--- config.mk ---
export PLATFORM = asap7
export DESIGN_NAME = bottle_classifier_counter
export DESIGN_NICKNAME = d
export VERILOG_FILES = /design/src/rtl/bottle_pkg.sv /design/src/rtl/bottle_window_classifier.sv /design/src/rtl/bottle_classifier_counter.sv
export SDC_FILE = /design/constraint.sdc
export NUM_CORES = 1
export LEC_CHECK = 0
export BUFFER_PORTS_ARGS = -buffer_cell BUFx4_ASAP7_75t_R
export CORE_UTILIZATION = 55
export CORNER = BC
export CTS_BUF_LIST = BUFx4_ASAP7_75t_R BUFx8_ASAP7_75t_R BUFx16f_ASAP7_75t_R
export CTS_CLUSTER_SIZE = 14
export DETAILED_ROUTE_END_ITERATION = 10
export PLACE_DENSITY = 0.79
export SYNTH_ARGS = -nofsm -noshare
export SYNTH_HDL_FRONTEND = slang
export SYNTH_SLANG_ARGS = --single-unit
export TNS_END_PERCENT = 50
--- constraint.sdc ---
# times in ps, capacitances in fF
create_clock -name clk -period 536 [get_ports clk]
set_input_delay 107.2 -clock clk [delete_from_list [all_inputs] [get_ports clk]]
set_output_delay 107.2 -clock clk [all_outputs]
set_load 0.5 [all_outputs]
--- src/rtl/bottle_pkg.sv ---
// Shared FSM encoding, default window/credit constants and saturating arithmetic
// for the bottle classifier/counter.
package bottle_pkg;

    typedef enum logic [1:0] {
        ST_IDLE   = 2'd0,
        ST_TRACK  = 2'd1,
        ST_REPORT = 2'd2
    } state_t;

    // Class 0 occupies the least significant DIST_W bits.
    localparam logic [35:0] DEF_CLASS_LO     = {12'd39, 12'd15, 12'd10};
    localparam logic [35:0] DEF_CLASS_HI     = {12'd45, 12'd25, 12'd15};
    localparam logic [23:0] DEF_CLASS_CREDIT = {8'd10, 8'd10, 8'd10};

    function automatic logic [31:0] sat_add(input logic [31:0] a,
                                            input logic [31:0] b,
                                            input logic [31:0] max_val);
        logic [32:0] sum;
        sum = {1'b0, a} + {1'b0, b};
        return (sum > {1'b0, max_val}) ? max_val : sum[31:0];
    endfunction

endpackage

--- src/rtl/bottle_window_classifier.sv ---
// Combinational window match of a distance against NUM_CLASSES strict (lo, hi)
// windows; the lowest matching class index wins.
module bottle_window_classifier #(
    parameter int DIST_W      = 12,
    parameter int NUM_CLASSES = 3,
    parameter int CLASS_W     = 2
) (
    input  logic [DIST_W-1:0]             distance,
    input  logic [NUM_CLASSES*DIST_W-1:0] class_lo,
    input  logic [NUM_CLASSES*DIST_W-1:0] class_hi,
    output logic                          match,
    output logic [CLASS_W-1:0]            class_idx
);

    always_comb begin
        match     = 1'b0;
        class_idx = '0;
        // Scan downwards so the lowest matching index is the last writer.
        for (int k = NUM_CLASSES - 1; k >= 0; k--) begin
            if (distance > class_lo[k*DIST_W +: DIST_W] &&
                distance < class_hi[k*DIST_W +: DIST_W]) begin
                match     = 1'b1;
                class_idx = CLASS_W'(k);
            end
        end
    end

endmodule

--- src/rtl/bottle_classifier_counter.sv ---
// Debounced bottle classifier with per-class saturating counters and a
// valid/ready event output. Define CREDIT_EN to add the credit accumulator.
module bottle_classifier_counter
    import bottle_pkg::*;
#(
    parameter int                            DIST_W         = 12,
    parameter int                            CNT_W          = 12,
    parameter int                            NUM_CLASSES    = 3,
    parameter logic [NUM_CLASSES*DIST_W-1:0] CLASS_LO       = DEF_CLASS_LO,
    parameter logic [NUM_CLASSES*DIST_W-1:0] CLASS_HI       = DEF_CLASS_HI,
`ifdef CREDIT_EN
    parameter logic [NUM_CLASSES*8-1:0]      CLASS_CREDIT   = DEF_CLASS_CREDIT,
`endif
    parameter int                            STABLE_SAMPLES = 2,
    parameter int                            CLASS_W        = 2
) (
    input  logic                         clk,
    input  logic                         rst,
    input  logic [DIST_W-1:0]            distance_out,
    input  logic                         done,
    input  logic                         clear,
`ifdef CREDIT_EN
    input  logic                         credit_redeem,
    output logic [15:0]                  credit_total,
`endif
    output logic                         evt_valid,
    input  logic                         evt_ready,
    output logic [CLASS_W-1:0]           evt_class,
    output logic [NUM_CLASSES*CNT_W-1:0] count_bus,
    output logic [CNT_W-1:0]             error_cnt,
    output logic                         error,
    output logic                         overrun
);

    localparam logic [31:0] CNT_MAX = 32'({CNT_W{1'b1}});

    state_t               state, state_next;
    logic [3:0]           streak, streak_next;
    logic [CLASS_W-1:0]   cur, cur_next;
    logic                 done_q;
    logic                 sample;
    logic                 match;
    logic [CLASS_W-1:0]   cls;
    logic                 commit, unmatched, dropped;

    bottle_window_classifier #(
        .DIST_W      (DIST_W),
        .NUM_CLASSES (NUM_CLASSES),
        .CLASS_W     (CLASS_W)
    ) u_classifier (
        .distance  (distance_out),
        .class_lo  (CLASS_LO),
        .class_hi  (CLASS_HI),
        .match     (match),
        .class_idx (cls)
    );

    assign sample    = done & ~done_q;
    assign evt_valid = (state == ST_REPORT);

    always_ff @(posedge clk or negedge rst) begin
        if (!rst) begin
            state  <= ST_IDLE;
            streak <= '0;
            cur    <= '0;
            done_q <= 1'b0;
        end else if (clear) begin
            state  <= ST_IDLE;
            streak <= '0;
            cur    <= '0;
            done_q <= 1'b0;
        end else begin
            // NOTE: sequential state uses <= so every register samples pre-edge values.
            state  <= state_next;
            streak <= streak_next;
            cur    <= cur_next;
            done_q <= done;
        end
    end

    always_comb begin
        // NOTE: every output gets a default first, otherwise missing branches infer latches.
        state_next  = state;
        streak_next = streak;
        cur_next    = cur;
        commit      = 1'b0;
        unmatched   = 1'b0;
        dropped     = 1'b0;
        case (state)
            ST_IDLE: begin
                if (sample && match) begin
                    if (STABLE_SAMPLES == 1) begin
                        state_next = ST_REPORT;
                        commit     = 1'b1;
                    end else begin
                        state_next  = ST_TRACK;
                        cur_next    = cls;
                        streak_next = 4'd1;
                    end
                end else if (sample) begin
                    unmatched = 1'b1;
                end
            end
            ST_TRACK: begin
                if (sample && match) begin
                    if (cls != cur) begin
                        cur_next    = cls;
                        streak_next = 4'd1;
                    end else if (streak + 4'd1 == 4'(STABLE_SAMPLES)) begin
                        state_next  = ST_REPORT;
                        streak_next = '0;
                        commit      = 1'b1;
                    end else begin
                        streak_next = streak + 4'd1;
                    end
                end else if (sample) begin
                    state_next  = ST_IDLE;
                    streak_next = '0;
                    unmatched   = 1'b1;
                end
            end
            ST_REPORT: begin
                dropped = sample;
                if (evt_ready) state_next = ST_IDLE;
            end
            default: state_next = ST_IDLE;
        endcase
    end

    always_ff @(posedge clk or negedge rst) begin
        if (!rst) begin
            // NOTE: counters are individual flops, not a RAM, so they take the async reset.
            count_bus <= '0;
            error_cnt <= '0;
            error     <= 1'b0;
            overrun   <= 1'b0;
            evt_class <= '0;
        end else if (clear) begin
            count_bus <= '0;
            error_cnt <= '0;
            error     <= 1'b0;
            overrun   <= 1'b0;
            evt_class <= '0;
        end else begin
            if (commit) begin
                evt_class <= cls;
                error     <= 1'b0;
            end
            for (int i = 0; i < NUM_CLASSES; i++) begin
                if (commit && cls == CLASS_W'(i))
                    count_bus[i*CNT_W +: CNT_W] <=
                        CNT_W'(sat_add(32'(count_bus[i*CNT_W +: CNT_W]), 32'd1, CNT_MAX));
            end
            if (unmatched) begin
                error_cnt <= CNT_W'(sat_add(32'(error_cnt), 32'd1, CNT_MAX));
                error     <= 1'b1;
            end
            if (dropped) overrun <= 1'b1;
        end
    end

`ifdef CREDIT_EN
    logic [31:0] credit_add;

    assign credit_add = 32'(CLASS_CREDIT[{cls, 3'b000} +: 8]);

    always_ff @(posedge clk or negedge rst) begin
        if (!rst) begin
            credit_total <= '0;
        end else if (clear) begin
            credit_total <= '0;
        end else if (commit) begin
            // Redeem and commit together leave only the new bottle's credit.
            credit_total <= credit_redeem ? credit_add[15:0]
                          : 16'(sat_add(32'(credit_total), credit_add, 32'h0000_FFFF));
        end else if (credit_redeem) begin
            credit_total <= '0;
        end
    end
`endif

endmodule

Word level (Yosys, flattened, before mapping). Cells that the tools add are included. W data, S select, Z words.

Bits in registers: 61. Latch bits: 0. Bits in writable memories: 0. ROM bits: 0. Input port bits: 17. Output and inout port bits: 53. Logic and storage cells: 114. Memories kept: 0.

$add $sub $neg: 5. Multiply operators: 0. Divide/modulo/power cells: 0. $lt $le $gt $ge: 10. Equal/unequal tests: 13. Shifts and indexed selects: 0. Muxes and demuxes: 52. Bitwise logic cells: 2. Reduce and logical (&&, ||, !) cells: 21.

Operator list (number): $mux W12 (9); $add A12 B1 Y13 const B (4); $gt A13 B12 Y1 const B (4); $mux W36 (1); $mux W2 (16); $gt A12 B4 Y1 const B (2); $mux W4 (6); $mux W1 (17); $gt A12 B6 Y1 const B (1); $lt A12 B4 Y1 const B (1); $lt A12 B5 Y1 const B (1); $lt A12 B6 Y1 const B (1); $ne A4 B4 Y1 const B (3); $reduce_bool A2 Y1 (6); $ne A3 B3 Y1 const B (3); $pmux W4 S2 (1); $logic_and A1 B1 Y1 (7); $pmux W2 S3 (1); $reduce_bool A3 Y1 (2); $reduce_and A5 Y1 (1); $add A4 B1 Y4 const B (1); $eq A2 B1 Y1 const B (2); $eq A2 B2 Y1 const B (2); $eq A4 B2 Y1 const B (1); 9 further kinds (10).

Logic depth before layout (Yosys ltp). Gate-level depths: netlist (run 1).

Depth in word-level cells: 12. Gate-level depth with buffers: 9. Gate-level depth less buffers: 7.

By module. From an unflattened synthesis (run 1), not the netlist that was laid out.

Cells, all modules: 660. Area, all modules: 83.718 µm².

Modules (own cells, without submodules): bottle_classifier_counter (times used 1, cells an instance 423, area each 55.623 µm², seq. area each 23.124 µm²); bottle_window_classifier (times used 1, cells an instance 237, area each 28.096 µm², seq. area each 0.000 µm²).

Worst setup path after synthesis (run 1). OpenSTA, ideal clock, no wires.

Path type: input -> register. From: in distance_out[8]. To: reg count_bus[11]. Library setup time: 15.4 ps. Data arrival time: 325.6 ps. Required time: 520.6 ps. Slack: 195.0 ps. Cell stages on the path: 9. Path buffers: 2. Cells stage by stage: OR4x1 OR3x1 BUFx6f AO21x2 OR3x2 OR5x1 BUFx6f OR4x1 AOI21x1.

Word-level cells in the longest chain between the ends: 11.

RTL lines: start: declaration (line bottle_classifier_counter.sv:19) `input logic [DIST_W-1:0] distance_out,`; $gt A12 B6 Y1 or $lt A12 B6 Y1 (tied branches) (line bottle_window_classifier.sv:20, bottle_window_classifier.sv:21); $logic_and A1 B1 Y1 (line bottle_window_classifier.sv:20) `if (distance > class_lo[k*DIST_W +: DIST_W] &&`; $mux W2 (3 in series) (line bottle_window_classifier.sv:20); $ne A2 B2 Y1 (line bottle_classifier_counter.sv:106) `if (cls != cur) begin`; $mux W1 (line bottle_classifier_counter.sv:106); $mux W1 (line bottle_classifier_counter.sv:105) `if (sample && match) begin`; $mux W1 (line bottle_classifier_counter.sv:89) `case (state)`; $logic_and A1 B1 Y1 (*) (line bottle_classifier_counter.sv:150) `if (commit && cls == CLASS_W'(i))`; $reduce_bool A2 Y1 (no source line) (*); end signal: indexed assignment (line bottle_classifier_counter.sv:151) `count_bus[i*CNT_W +: CNT_W] <=`; end: declaration (line bottle_classifier_counter.sv:29) `output logic [NUM_CLASSES*CNT_W-1:0] count_bus,`.

Every way passes the cells marked *; elsewhere a longest branch is shown, timed or not. A chain may end at the register's enable or synchronous reset.

Worst setup path in the final report (run 1).
From: in distance_out[8]. To: reg count_bus[13].

Same word-level chain as after synthesis.

==> impl_summary.md, run 1 <==
Status
The flow ran to the end, and the final reports show no timing, DRC or antenna violations.

Critical path
In this run the worst path has a maximum fanout of 23. The worst setup path is of the input pin to register kind. The required time at the worst-slack endpoint is 564 ps.

The kind of start point of the critical path is an input pin. The arrival time reported for the critical path endpoint is 397 ps. The endpoint type of the worst setup path is a register.

Clock network
The cts-stage hold buffer count is 0. The number of H-tree levels is 3. Clock tree synthesis found a total of 61 sinks. After clock tree synthesis, the setup repair step added 0 buffers. The CTS clock-pin slew for the worst setup and hold paths is 14 ps. The clock tree root driver cell is BUFx4_ASAP7_75t_R. The worst-case clock buffer depth is 2. For the worst-skew pair, the clock arrives at the later sink with an insertion delay of 46 ps. Gates resized during post-CTS repair numbered 0. Clock tree synthesis inserted a total of 9 buffers. The TritonCTS clock tree is done.

Worst hold path
The min-delay analysis places its worst path in the category register to register.

Timing
Across the routed clock network, the largest skew measured is 2.75 ps. The fmax is 2710 MHz. The final count of hold timing violations is 0.

At the pin with the least slew margin, the transition time is 165 ps. Setup violations remaining at the end of the flow were counted as 0. Summed over all failing endpoints, the final setup total negative slack is 0 ps.

The clock period minus final worst setup slack is 369 ps. Setup repair after global routing left no endpoint under its margin. Dividing the final minimum period by the clock period gives 0.688. Measured against its own limit, the worst slew margin works out to 0.485. The number of max-slew violations in the final report came to 0.

Final layout
Leaving out fill and tap cells, the most frequent cells in the layout are INVx1_ASAP7_75t_R (83), BUFx4_ASAP7_75t_R (80), DFFASRHQNx1_ASAP7_75t_R (61), TIEHIx1_ASAP7_75t_R (61), OR3x1_ASAP7_75t_R (32). The filler cells instantiated in the layout total 544. The most common library cell in the layout ignoring fill and taps is INVx1_ASAP7_75t_R. The net count reported at finish is 559. The fraction of layout cells with a size suffix above 1 is 0.264. Relative to the synthesized area, the layout overhead comes to 22.1%.

The finished cells cover 68.2 um2. The number of antenna diodes in the final layout is 0.

Detailed routing
The DRC violation count after routing is 0. After detailed routing, the total wire length is 1.04 mm. The pre-antenna-repair detailed-routing pass consisted of 4 iterations. After detailed routing, the average wire length per cell comes to 1.67 um. In the routed layout, each cell is associated on average with a via count of 6.84. The initial detailed-routing violation count is 77. Across all layers, the routed design uses 4238 vias. Once detail routing completed, the nets flagged for antenna violations numbered 0.

Pwr
The power per unit of standard cell area is 3900 nW/um2. The total power consumption of the routed design is 0.266 mW. The peak supply drop is 1670 uV. In this run the static leakage power is 33.4 nW.

Placement
The count of buffers added on input and output ports is 69. The post-detailed-placement cell area is 66.5 um2. The wire-length estimate of the detail-placed layout is 747 um.

The last weighted congestion value of the routability-driven placer is 0.530.

GRT
For this run the aggregate overflow at the end of global routing stands at 0. The total routing usage reported by global routing is 0.0890. The first global-routing pass estimated 1.75 mm of wire. Entering global routing, the biggest net connects 62 pins. The via count of the first global-routing pass was 3934.

Floorplan
The die outline height is 12.1 um. The initial cell density of the core is 0.556. The die covers 146 um2. After floorplanning, the core was divided into 37 placement rows. The x dimension of the die is 12.1 um. The standard cell core area is 100 um2. 70 I/O pins were placed.

Logic synthesis
Synthesis produced 415 cells. Summing every instance area after synthesis gives 55.8 um2. Among all flip-flop cells after synthesis, the most frequent one is DFFASRHQNx1_ASAP7_75t_R.

The total of warnings raised by yosys is 1. Of all flip-flops after synthesis, the portion carrying an async set or reset was 1.00. The synthesis-stage register bit count is 61.

The average cell area after synthesis is 0.135 um2. The number of distinct standard cells referenced by the synthesized netlist is 31. The sequential area share after synthesis is 0.414.

Flow run
The max-capacitance violation count is 0.
==> through the flow <==
stage / utilization / hold WS [ps] / setup slack (ps) / instances
floorplan: - / 37.0 / 195 / 475
global placement: 0.662 / 38.4 / 130 / 605
detailed placement: 0.662 / 38.6 / 125 / 605
CTS: 0.679 / 38.8 / 172 / 620
global route: 0.679 / 39.9 / 161 / 620
finish: 0.679 / 38.5 / 167 / 620
==> worst max-delay path: stages <==
cell and delay [ps]:
BUFx4_ASAP7_75t_R 16, OR4x1_ASAP7_75t_R 29, OR3x1_ASAP7_75t_R 38, AO21x2_ASAP7_75t_R 31, OR3x2_ASAP7_75t_R 34, OR4x1_ASAP7_75t_R 82, OA21x2_ASAP7_75t_R 40, OAI22x1_ASAP7_75t_R 9
==> cells by family (layout without fill, tap and decap cells) <==
kind of cell,count (synthesis),count (layout),synth area share
AOI/OAI and AO/OA,132,132,0.288
xor gates and xnor gates,2,2,0.00575
buffers and inverters,96,167,0.0862
DFF,61,61,0.414
other,1,61,0.000783
and+or+nand+nor,123,123,0.205
==> synthesized netlist by cell type (all sizes together) (9+ instances only) <==
| library cell | count | area (um2) |
|---|---|---|
| INV | 83 | 3.63 |
| DFFASRHQN | 61 | 23.1 |
| OR3 | 33 | 2.90 |
| AOI21 | 28 | 3.27 |
| OA21 | 26 | 2.65 |
| OAI22 | 23 | 3.35 |
| AO21 | 22 | 1.94 |
| NOR2 | 16 | 1.40 |
| NAND2 | 14 | 1.22 |
| OR4 | 14 | 1.43 |
| BUF | 13 | 1.18 |
| AND2 | 11 | 0.962 |
| AND3 | 11 | 0.962 |
| OR2 | 10 | 0.875 |
| OAI21 | 9 | 1.05 |
==> cell type report <==
type	instances	area (um2)	share of cell area
multi-input combinational	257	27.8	0.408
sequential	61	23.1	0.339
timing repair buffer	69	7.04	0.103
inverter	83	3.63	0.0533
tie	61	2.67	0.0391
tap	74	2.16	0.0317
clock buffer	14	1.65	0.0242
clock inverter	1	0.0583	0.000855
==> worst paths after layout <==
| path | start | end | slack [ps] | depth (start not counted) |
|---|---|---|---|---|
| worst max-delay path | distance_out[8] | count_bus[13]$_DFFE_PN0P_ | 167 | 8 |
| worst min-delay path | evt_class[0]$_DFFE_PN0P_ | evt_class[0]$_DFFE_PN0P_ | 38 | 1 |
| worst max register to register | state[0]$_DFFE_PN0P_ | count_bus[13]$_DFFE_PN0P_ | 245 | 7 |
| worst min register to register | evt_class[0]$_DFFE_PN0P_ | evt_class[0]$_DFFE_PN0P_ | 38 | 1 |
| max in group asynchronous | rst | state[1]$_DFFE_PN0P_ | 415 | 1 |
| min in group asynchronous | rst | count_bus[18]$_DFFE_PN0P_ | 67 | 1 |
==> state kept, by name (all words and copies together), names as in the netlist <==
name	cells
streak	4
done_q	1
overrun	1
cur	2
state	2
evt_class	2
error	1
count_bus	36
error_cnt	12
==> power by group <==
group	total, mW	switching [mW]	internal, mW
logic	0.0345	0.0216	0.0129
clock network	0.134	0.0597	0.0742
registers	0.0971	0.00142	0.0957
total	0.266	0.0827	0.183
==> per-layer routing <==
layer	GRT usage	wire length (um)	up-vias
M5	0.0333	40	0
M3	0.180	523	212
M6	0	0	0
M4	0.0238	80	55
M1	-	-	1636
M7	0	0	-
M2	0.200	390	2335
Power figures use the tool's default switching activity.
==> run 2, diff against run 1 <==
==> constraint.sdc (replaced) <==
# times in ps, capacitances in fF
create_clock -name clk -period 350 [get_ports clk]
set_input_delay 70 -clock clk [delete_from_list [all_inputs] [get_ports clk]]
set_output_delay 70 -clock clk [all_outputs]
set_load 0.5 [all_outputs]
==> run 2 against run 1 <==
  * Critical path depth is 1 lower
  * Final cell count is 0.97% higher
  * Clock power is 40% higher
  * First-iteration DRC count is 21% higher
  * Setup slack worse by 91 ps
  * Die area stayed put
  * Via count is 1.3% higher
==> impl_summary.md, run 2 (synthesized netlist as in run 1, its figures left out) <==
Status
The flow ran to the end, and the final reports show no timing, DRC or antenna violations.

Critical path
The kind of start point of the critical path is a register. The worst-case register-to-register setup slack is 76 ps (-169 ps). The worst setup path is of the register to register kind. The number of cell instances on the worst register-to-register path is 7 (unchanged). The arrival time reported for the critical path endpoint is 305 ps (-92 ps).

The endpoint type of the worst setup path is a register. The startpoint of the worst-slack reg-to-reg timing path is count_bus[13]$_DFFE_PN0P_. The critical-path maximum fanout came to 10 (-57%). Tracing the worst setup path back leads to its startpoint at count_bus[13]$_DFFE_PN0P_. The required time at the worst-slack endpoint is 381 ps (-183 ps).

Timing
The clock period could shrink to 274 ps. The total negative setup slack is 0 ps (unchanged). The fmax is 3650 MHz. The final worst slack is 75.9 ps (-91.1 ps). Of the available clock period, the critical path in the final layout requires 0.783. The final count of hold timing violations is 0 (unchanged). The post-route clock skew came to 2.91 ps (+0.162 ps). The remaining max-slew budget at the tightest pin is 0.647 (+0.162). The actual transition at the worst max-transition pin is 113 ps (-51.8 ps). The worst hold slack after final layout is 39.0 ps (+0.501 ps). Setup repair after global routing left no endpoint under its margin.

The number of max-slew violations in the final report is 0 (unchanged). The setup-violating endpoint count in the final report is 0 (unchanged).

GRT
The total congestion overflow is 0 (unchanged). The total routing usage reported by global routing is 0.0916 (+0.00260). The global-route wire length before repair was 1.79 mm (+2.3%). The maximum number of pins on one net before global-route repair is 62 (unchanged).

The via count of the first global-routing pass was 4105 (+4.3%).

Final layout
The final antenna diode count was 0 (unchanged). The most common library cell in the layout ignoring fill and taps is INVx1_ASAP7_75t_R. The largest registers in the layout are count_bus x36, error_cnt x12, streak x4. The number of flip-flops in the largest register is 36 (unchanged). The net count reported at finish is 564 (+0.89%). The top cell types in the final layout, fill and taps aside, are INVx1_ASAP7_75t_R (83), BUFx4_ASAP7_75t_R (78), DFFASRHQNx1_ASAP7_75t_R (61), TIEHIx1_ASAP7_75t_R (61), OR3x1_ASAP7_75t_R (32). The number of fill cells came to 556 (+2.2%). The register with the most flip-flops is count_bus. The number of non-filler instances in the completed layout is 626 (+0.97%).

The fraction of layout cells with a size suffix above 1 is 0.272 (+0.00800). The area growth from synthesis to layout is 22.8%. The final design area excluding fillers is 68.6 um2 (+0.58%).

Placement
The quantity of I/O buffers inserted on ports was 69 (unchanged). The pre-CTS worst setup slack is 32.3 ps (-92.5 ps). The cell total after placement is 610 (+0.83%). The last weighted congestion value of the routability-driven placer was 0.548 (+3.5%). The post-DP HPWL is 798 um (+6.9%). The post-detailed-placement cell area is 67.0 um2 (+0.83%).

Clock network
The total clock sinks came to 61 (unchanged). The TritonCTS clock tree is done. The clock insertion delay at the later pin of the skew report came to 46 ps (about the same).

The setup fix buffers added after clock tree synthesis is 0 (unchanged). The tree is rooted in a BUFx4_ASAP7_75t_R. The TritonCTS buffer count is 9 (unchanged). The post-cts gate resize count was 0 (unchanged). The cts-stage hold buffer count is 0 (unchanged). The CTS clock-pin slew for the worst setup and hold paths came to 16 ps (+2 ps). The worst-case clock buffer depth is 2 (unchanged). The number of H-tree levels is 3 (unchanged).

Detailed routing
The number of antenna-violating nets in the routed design was 0 (unchanged). The via count came to 4291 (+1.3%). The average wire length per cell after detail routing is 1.72 um (+3.0%). The initial detailed-routing violation count came to 93 (+21%).

The wire length on M3 was 566 um (+8.2%). The detailed-router iteration count before antenna repair is 4 (unchanged). The aggregate routed wire length is 1.08 mm (+4.0%). The total routed wire length on the M2 layer came to 368 um (-5.6%). The DRC violation count after routing is 0 (unchanged). The detailed-route vias per instance is 6.85 (+0.28%). The routed length on M4 is 103 um (+29%).

Pwr
The reported leakage power is 34.2 nW (+2.5%). The power per unit of standard cell area is 5680 nW/um2 (+46%). The peak supply drop is 2190 uV (+31%).

Floorplan
The total I/O pin count came to 70 (unchanged). The die outline height is 12.1 um (unchanged). The x dimension of the die is 12.1 um (unchanged).

The initial cell density of the core is 0.556 (unchanged). The placement row count is 37 (unchanged). The area of the die is 146 um2 (unchanged).

The standard cell core area is 100 um2 (unchanged).

Worst hold path
The number of stages on the worst hold path is 1 (unchanged). The worst hold path begins at evt_class[1]$_DFFE_PN0P_. The min-delay analysis places its worst path in the category register to register.

Flow run
The max-capacitance violation count is 0 (unchanged).
==> run 2: cell types whose count changed in the layout (fill, tap and decap cells not counted), sizes merged <==
cell  before  now
INV       84   89
BUF       83   84
==> run 2: final timing paths <==
check                                       endpoint
max                        count_bus[12]$_DFFE_PN0P_
min                         evt_class[1]$_DFFE_PN0P_
max in group asynchronous  count_bus[10]$_DFFE_PN0P_
max reg2reg                count_bus[12]$_DFFE_PN0P_
min reg2reg                 evt_class[1]$_DFFE_PN0P_
min in group asynchronous  count_bus[19]$_DFFE_PN0P_
==> run 2: worst max-delay path, cell delays in order (launching register included) <==
cell                     delay (ps)
DFFASRHQNx1_ASAP7_75t_R          58
OR3x1_ASAP7_75t_R                36
OR3x1_ASAP7_75t_R                30
OR3x1_ASAP7_75t_R                27
OR3x1_ASAP7_75t_R                28
NOR2x1_ASAP7_75t_R               43
NOR2x1_ASAP7_75t_R               18
OAI22x1_ASAP7_75t_R              13
==> run 2: report_power, final <==
part | leakage, nW | switching, mW | total (mW) | internal (mW)
Sequential | 6.10 | 0.00222 | 0.148 | 0.146
Clock | 1.15 | 0.104 | 0.187 | 0.0827
Combinational | 26.9 | 0.0333 | 0.0536 | 0.0203
==> run 2: metal layers <==
layer | vias up | share of wire | global-route usage
M1 | 1647 | - | -
M2 | 2337 | 0.34 | 0.193
M3 | 255 | 0.53 | 0.198
M4 | 52 | 0.096 | 0.0284
M5 | 0 | 0.034 | 0.0282
M6 | 0 | 0 | 0
M7 | - | 0 | 0
==> run 2: final cells by class <==
class,instances,area [um2],share of cell area
multi-input combinational,257,27.8,0.406
sequential,61,23.1,0.337
timing repair buffer,74,7.60,0.111
inverter,83,3.63,0.0529
tie,61,2.67,0.0389
tap,74,2.16,0.0315
clock buffer,10,1.09,0.0159
clock inverter,6,0.452,0.00659
==> run 2: stage by stage <==
stage | power (mW) | util
after floorplan | 0.188 | -
after global routing | 0.401 | 0.683
after global placement | 0.206 | 0.668
after CTS | 0.392 | 0.683
after detailed placement | 0.206 | 0.668
final | 0.389 | 0.683
==> run 3, diff against run 2 <==
--- a/config.mk
+++ b/config.mk
@@ -5,13 +5,14 @@
 export SDC_FILE = /design/constraint.sdc
 export NUM_CORES = 1
 export LEC_CHECK = 0
+export ABC_AREA = 1
 export BUFFER_PORTS_ARGS = -buffer_cell BUFx4_ASAP7_75t_R
 export CORE_UTILIZATION = 55
 export CORNER = BC
 export CTS_BUF_LIST = BUFx4_ASAP7_75t_R BUFx8_ASAP7_75t_R BUFx16f_ASAP7_75t_R
 export CTS_CLUSTER_SIZE = 14
 export DETAILED_ROUTE_END_ITERATION = 10
-export PLACE_DENSITY = 0.79
+export PLACE_DENSITY = 0.78
 export SYNTH_ARGS = -nofsm -noshare
 export SYNTH_HDL_FRONTEND = slang
 export SYNTH_SLANG_ARGS = --single-unit
==> constraint.sdc (replaced) <==
# times in ps, capacitances in fF
create_clock -name clk -period 260 [get_ports clk]
set_input_delay 52 -clock clk [delete_from_list [all_inputs] [get_ports clk]]
set_output_delay 52 -clock clk [all_outputs]
set_load 0.5 [all_outputs]
==> run 3 against run 2 <==
  * Hold slack got worse by 26 ps
  * Sequential share of layout area fell by 4.7 points
  * Register-to-register slack got worse by 51 ps
  * First-iteration DRC count fell by 6.5%
  * Critical endpoint is now count_bus[19]$_DFFE_PN0P_
  * Maximum frequency rose by 16%
  * Flip-flop and latch count did not move
  * Final cell count rose by 16%
  * Global-route usage barely moved
==> impl_summary.md, run 3 <==
Timing
Setup repair after global routing left no endpoint under its margin. The final count of hold timing violations is 0 (unchanged). The fmax was 4250 MHz (+16%). The remaining max-slew budget at the tightest pin is 0.552 (-0.0955). The post-route clock skew came to 3.05 ps (+0.137 ps).

The setup-violating endpoint count in the final report is 0 (unchanged). The total negative setup slack is 0 ps (unchanged). The actual transition at the worst max-transition pin was 143 ps (+30.6 ps). The clock period minus final worst setup slack is 235 ps (-38.6 ps). The number of max-slew violations in the final report is 0 (unchanged). The final clock period utilization by the worst path is 0.906 (+0.123).

GRT
The via count of the first global-routing pass is 4469 (+8.9%). The global-route wire length before repair is 2.02 mm (+12%). The total congestion overflow is 0 (unchanged).

The total routing usage reported by global routing is 0.0915 (about the same). The maximum number of pins on one net before global-route repair is 62 (unchanged).

Pwr
The power per unit of standard cell area is 7800 nW/um2 (+37%). The internal portion of total power came to 0.400 mW (+60%). The reported leakage power is 45.2 nW (+32%). The switching power as a share of total power is 0.356 (-0.00345).

The register share of total power is 0.338 (-0.043). The switching power summed over all nets is 0.221 mW (+58%). The peak supply drop is 3390 uV (+55%). The portion of total power attributed to the clock network is 0.454 (-0.027). The fraction of power consumed by combinational cells came to 0.208 (+0.070).

Floorplan
The area of the die is 166 um2 (+14%). The placement row count is 40 (+8.1%). The x dimension of the die was 12.9 um (+6.8%). The total I/O pin count is 70 (unchanged). The standard cell core area was 117 um2 (+17%).

The initial cell density of the core is 0.557 (+0.000961). The die outline height is 12.9 um (+6.8%).

Final layout
The fraction of layout cells with a size suffix above 1 was 0.294 (+0.0219). The register with the most flip-flops in the final layout is count_bus. The most common library cell in the layout ignoring fill and taps is BUFx4_ASAP7_75t_R. The number of flip-flops in the largest register is 36 (unchanged). The net count reported at finish is 659 (+17%).

Leaving out fill and tap cells, the most frequent cells in the layout are BUFx4_ASAP7_75t_R (79), OAI21x1_ASAP7_75t_R (73), INVx1_ASAP7_75t_R (69), NOR2x1_ASAP7_75t_R (67). The final design area excluding fillers is 79.5 um2 (+16%). The largest registers in the layout are count_bus x36, error_cnt x12, streak x4. The number of fill cells is 664 (+19%). The final antenna diode count is 0 (unchanged).

The area growth from synthesis to layout is 21.8%.

Logic synthesis
By count the netlist is led by OAI21x1_ASAP7_75t_R (73), INVx1_ASAP7_75t_R (69), NOR2x1_ASAP7_75t_R (67). The most used flip-flop cell after synthesis is DFFASRHQNx1_ASAP7_75t_R. The complex-gate fraction of the synthesized area is 0.236 (-0.0524). The portion of synthesized cell area occupied by the leading cell type is 0.354 (-0.0603). Yosys attributes the largest share of cell area to DFFASRHQNx1_ASAP7_75t_R (35%), OAI21x1_ASAP7_75t_R (13%), NOR2x1_ASAP7_75t_R (9.0%). In the post-synthesis netlist, the cell with the most instances is OAI21x1_ASAP7_75t_R. The dominant combinational cell family by area after synthesis is simple AND/OR/NAND/NOR gates. The adder-cell share of the synthesized area is 0 (unchanged). The total of warnings raised by yosys came to 1 (unchanged). The simple-gate share of the synthesized area came to 0.295 (+0.0896). The sequential area share after synthesis is 0.354 (-0.0603). The average cell area after synthesis is 0.131 um2 (-2.7%). The gate count after technology mapping was 499 (+20%). The xor/xnor share of the synthesized area was 0.0393 (+0.0335). The post-synth design cell area is 65.3 um2 (+17%). The cell type contributing the most total cell area after synthesis is DFFASRHQNx1_ASAP7_75t_R. The number of distinct standard cells referenced by the synthesized netlist was 32 (+3.2%). The synthesis-stage register bit count came to 61 (unchanged). The share of flip-flops with an asynchronous set or reset after synthesis is 1.00 (unchanged).

Critical path
The arrival time reported for the critical path endpoint came to 267 ps (-38 ps). The startpoint-to-endpoint class of the critical path is register to register. The startpoint of the worst-slack reg-to-reg timing path is count_bus[13]$_DFFE_PN0P_. The number of cell instances on the worst register-to-register path is 8 (+1). STA classifies the critical path startpoint as a register. The worst-case register-to-register setup slack is 25 ps (-51 ps). The required time at the worst-slack endpoint is 292 ps (-89 ps). The critical-path maximum fanout is 8 (-2). The worst setup path is captured at a register. The terminus of the critical flop-to-flop path is count_bus[19]$_DFFE_PN0P_.

Clock network
The post-cts gate resize count is 0 (unchanged). The number of H-tree levels was 3 (unchanged). The cts-stage hold buffer count is 0 (unchanged). The CTS clock-pin slew for the worst setup and hold paths is 16 ps (about the same). The clock tree root driver cell is BUFx4_ASAP7_75t_R. The setup fix buffers added after clock tree synthesis is 0 (unchanged). The clock insertion delay at the later pin of the skew report is 46 ps (about the same). The TritonCTS buffer count is 9 (unchanged). TritonCTS built the clock tree. The total clock sinks is 61 (unchanged). The worst-case clock buffer depth is 2 (unchanged).

Detailed routing
The DRC violation count after routing was 0 (unchanged). The aggregate routed wire length is 1.18 mm (+9.2%). The detailed-router iteration count before antenna repair is 4 (unchanged). The number of antenna-violating nets in the routed design is 0 (unchanged). The detailed-route vias per instance came to 6.39 (-6.7%). The via count is 4648 (+8.3%). The initial detailed-routing violation count is 87 (-6.5%).

The average wire length per cell after detail routing is 1.62 um (-6.0%).

Placement
The last weighted congestion value of the routability-driven placer is 0.524 (-4.4%). The post-DP HPWL is 903 um (+13%). The post-detailed-placement cell area came to 77.8 um2 (+16%). The quantity of I/O buffers inserted on ports was 69 (unchanged).

Status
The run finished with clean final reports.

Flow run
The max-capacitance violation count is 0 (unchanged).

Worst hold path
The worst hold path class is input pin to async pin.
run 3: area by class of cell:
class | instances | area [um2] | area share
multi-input cells | 343 | 37.2 | 0.468
clock buffers | 13 | 1.55 | 0.0194
repair buffers | 84 | 8.65 | 0.109
inverters | 82 | 3.81 | 0.0478
well taps | 80 | 2.33 | 0.0293
tie cells | 61 | 2.67 | 0.0335
flip-flops and latches | 61 | 23.1 | 0.291
clock inverters | 3 | 0.219 | 0.00275
run 3: kinds of logic after synthesis:
logic type / Yosys count
xor+xnor: 16
buf+inv: 94
other cells: 1
flops: 61
compound gates: 135
simple gates: 192
run 3: worst max-delay path by stage:
stage | from | endpoint
floorplan | distance_out[10] | count_bus[27]$_DFFE_PN0P_
global placement | distance_out[4] | count_bus[27]$_DFFE_PN0P_
detailed placement | distance_out[4] | count_bus[26]$_DFFE_PN0P_
CTS | count_bus[13]$_DFFE_PN0P_ | count_bus[19]$_DFFE_PN0P_
global route | count_bus[13]$_DFFE_PN0P_ | count_bus[19]$_DFFE_PN0P_
finish | count_bus[13]$_DFFE_PN0P_ | count_bus[19]$_DFFE_PN0P_
run 3: metal layers:
metal	up-vias	global-route usage	wire length, um	part of all wire
M1	1825	-	-	-
M2	2542	0.208	438	0.37
M3	232	0.187	593	0.50
M4	49	0.0303	107	0.091
M5	0	0.0239	36	0.031
M6	0	0	0	0
M7	-	0	0	0
run 3: power groups by stage:
stage	Sequential, mW	Clock, mW	Combinational, mW
finish	0.210	0.282	0.129
global route	0.210	0.295	0.135
CTS	0.210	0.283	0.129
detailed placement	0.216	0	0.129
global placement	0.215	0	0.128
floorplan	0.216	0	0.0983
run 3: worst max-delay path, stage by stage, from the launching register on:
cell	delay [ps]
DFFASRHQNx1_ASAP7_75t_R	49
NOR2x1_ASAP7_75t_R	25
NAND3x1_ASAP7_75t_R	22
NOR3x1_ASAP7_75t_R	21
AND3x1_ASAP7_75t_R	33
NAND3x1_ASAP7_75t_R	24
INVx1_ASAP7_75t_R	24
AOI21x1_ASAP7_75t_R	11
OAI21x1_ASAP7_75t_R	9
run 3: through the flow:
stage / utilization / hold slack (ps) / instances / setup slack (ps) / total power [mW]
2_1_floorplan: - / 35.1 / 559 / 14.2 / 0.314
3_3_place_gp: 0.664 / 39.5 / 711 / 5.54 / 0.343
4_1_cts: 0.679 / 22.4 / 727 / 24.7 / 0.623
6_report: 0.679 / 12.5 / 727 / 24.5 / 0.621
5_1_grt: 0.679 / 20.5 / 727 / 14.3 / 0.641
3_5_place_dp: 0.664 / 39.6 / 711 / 0.117 / 0.345
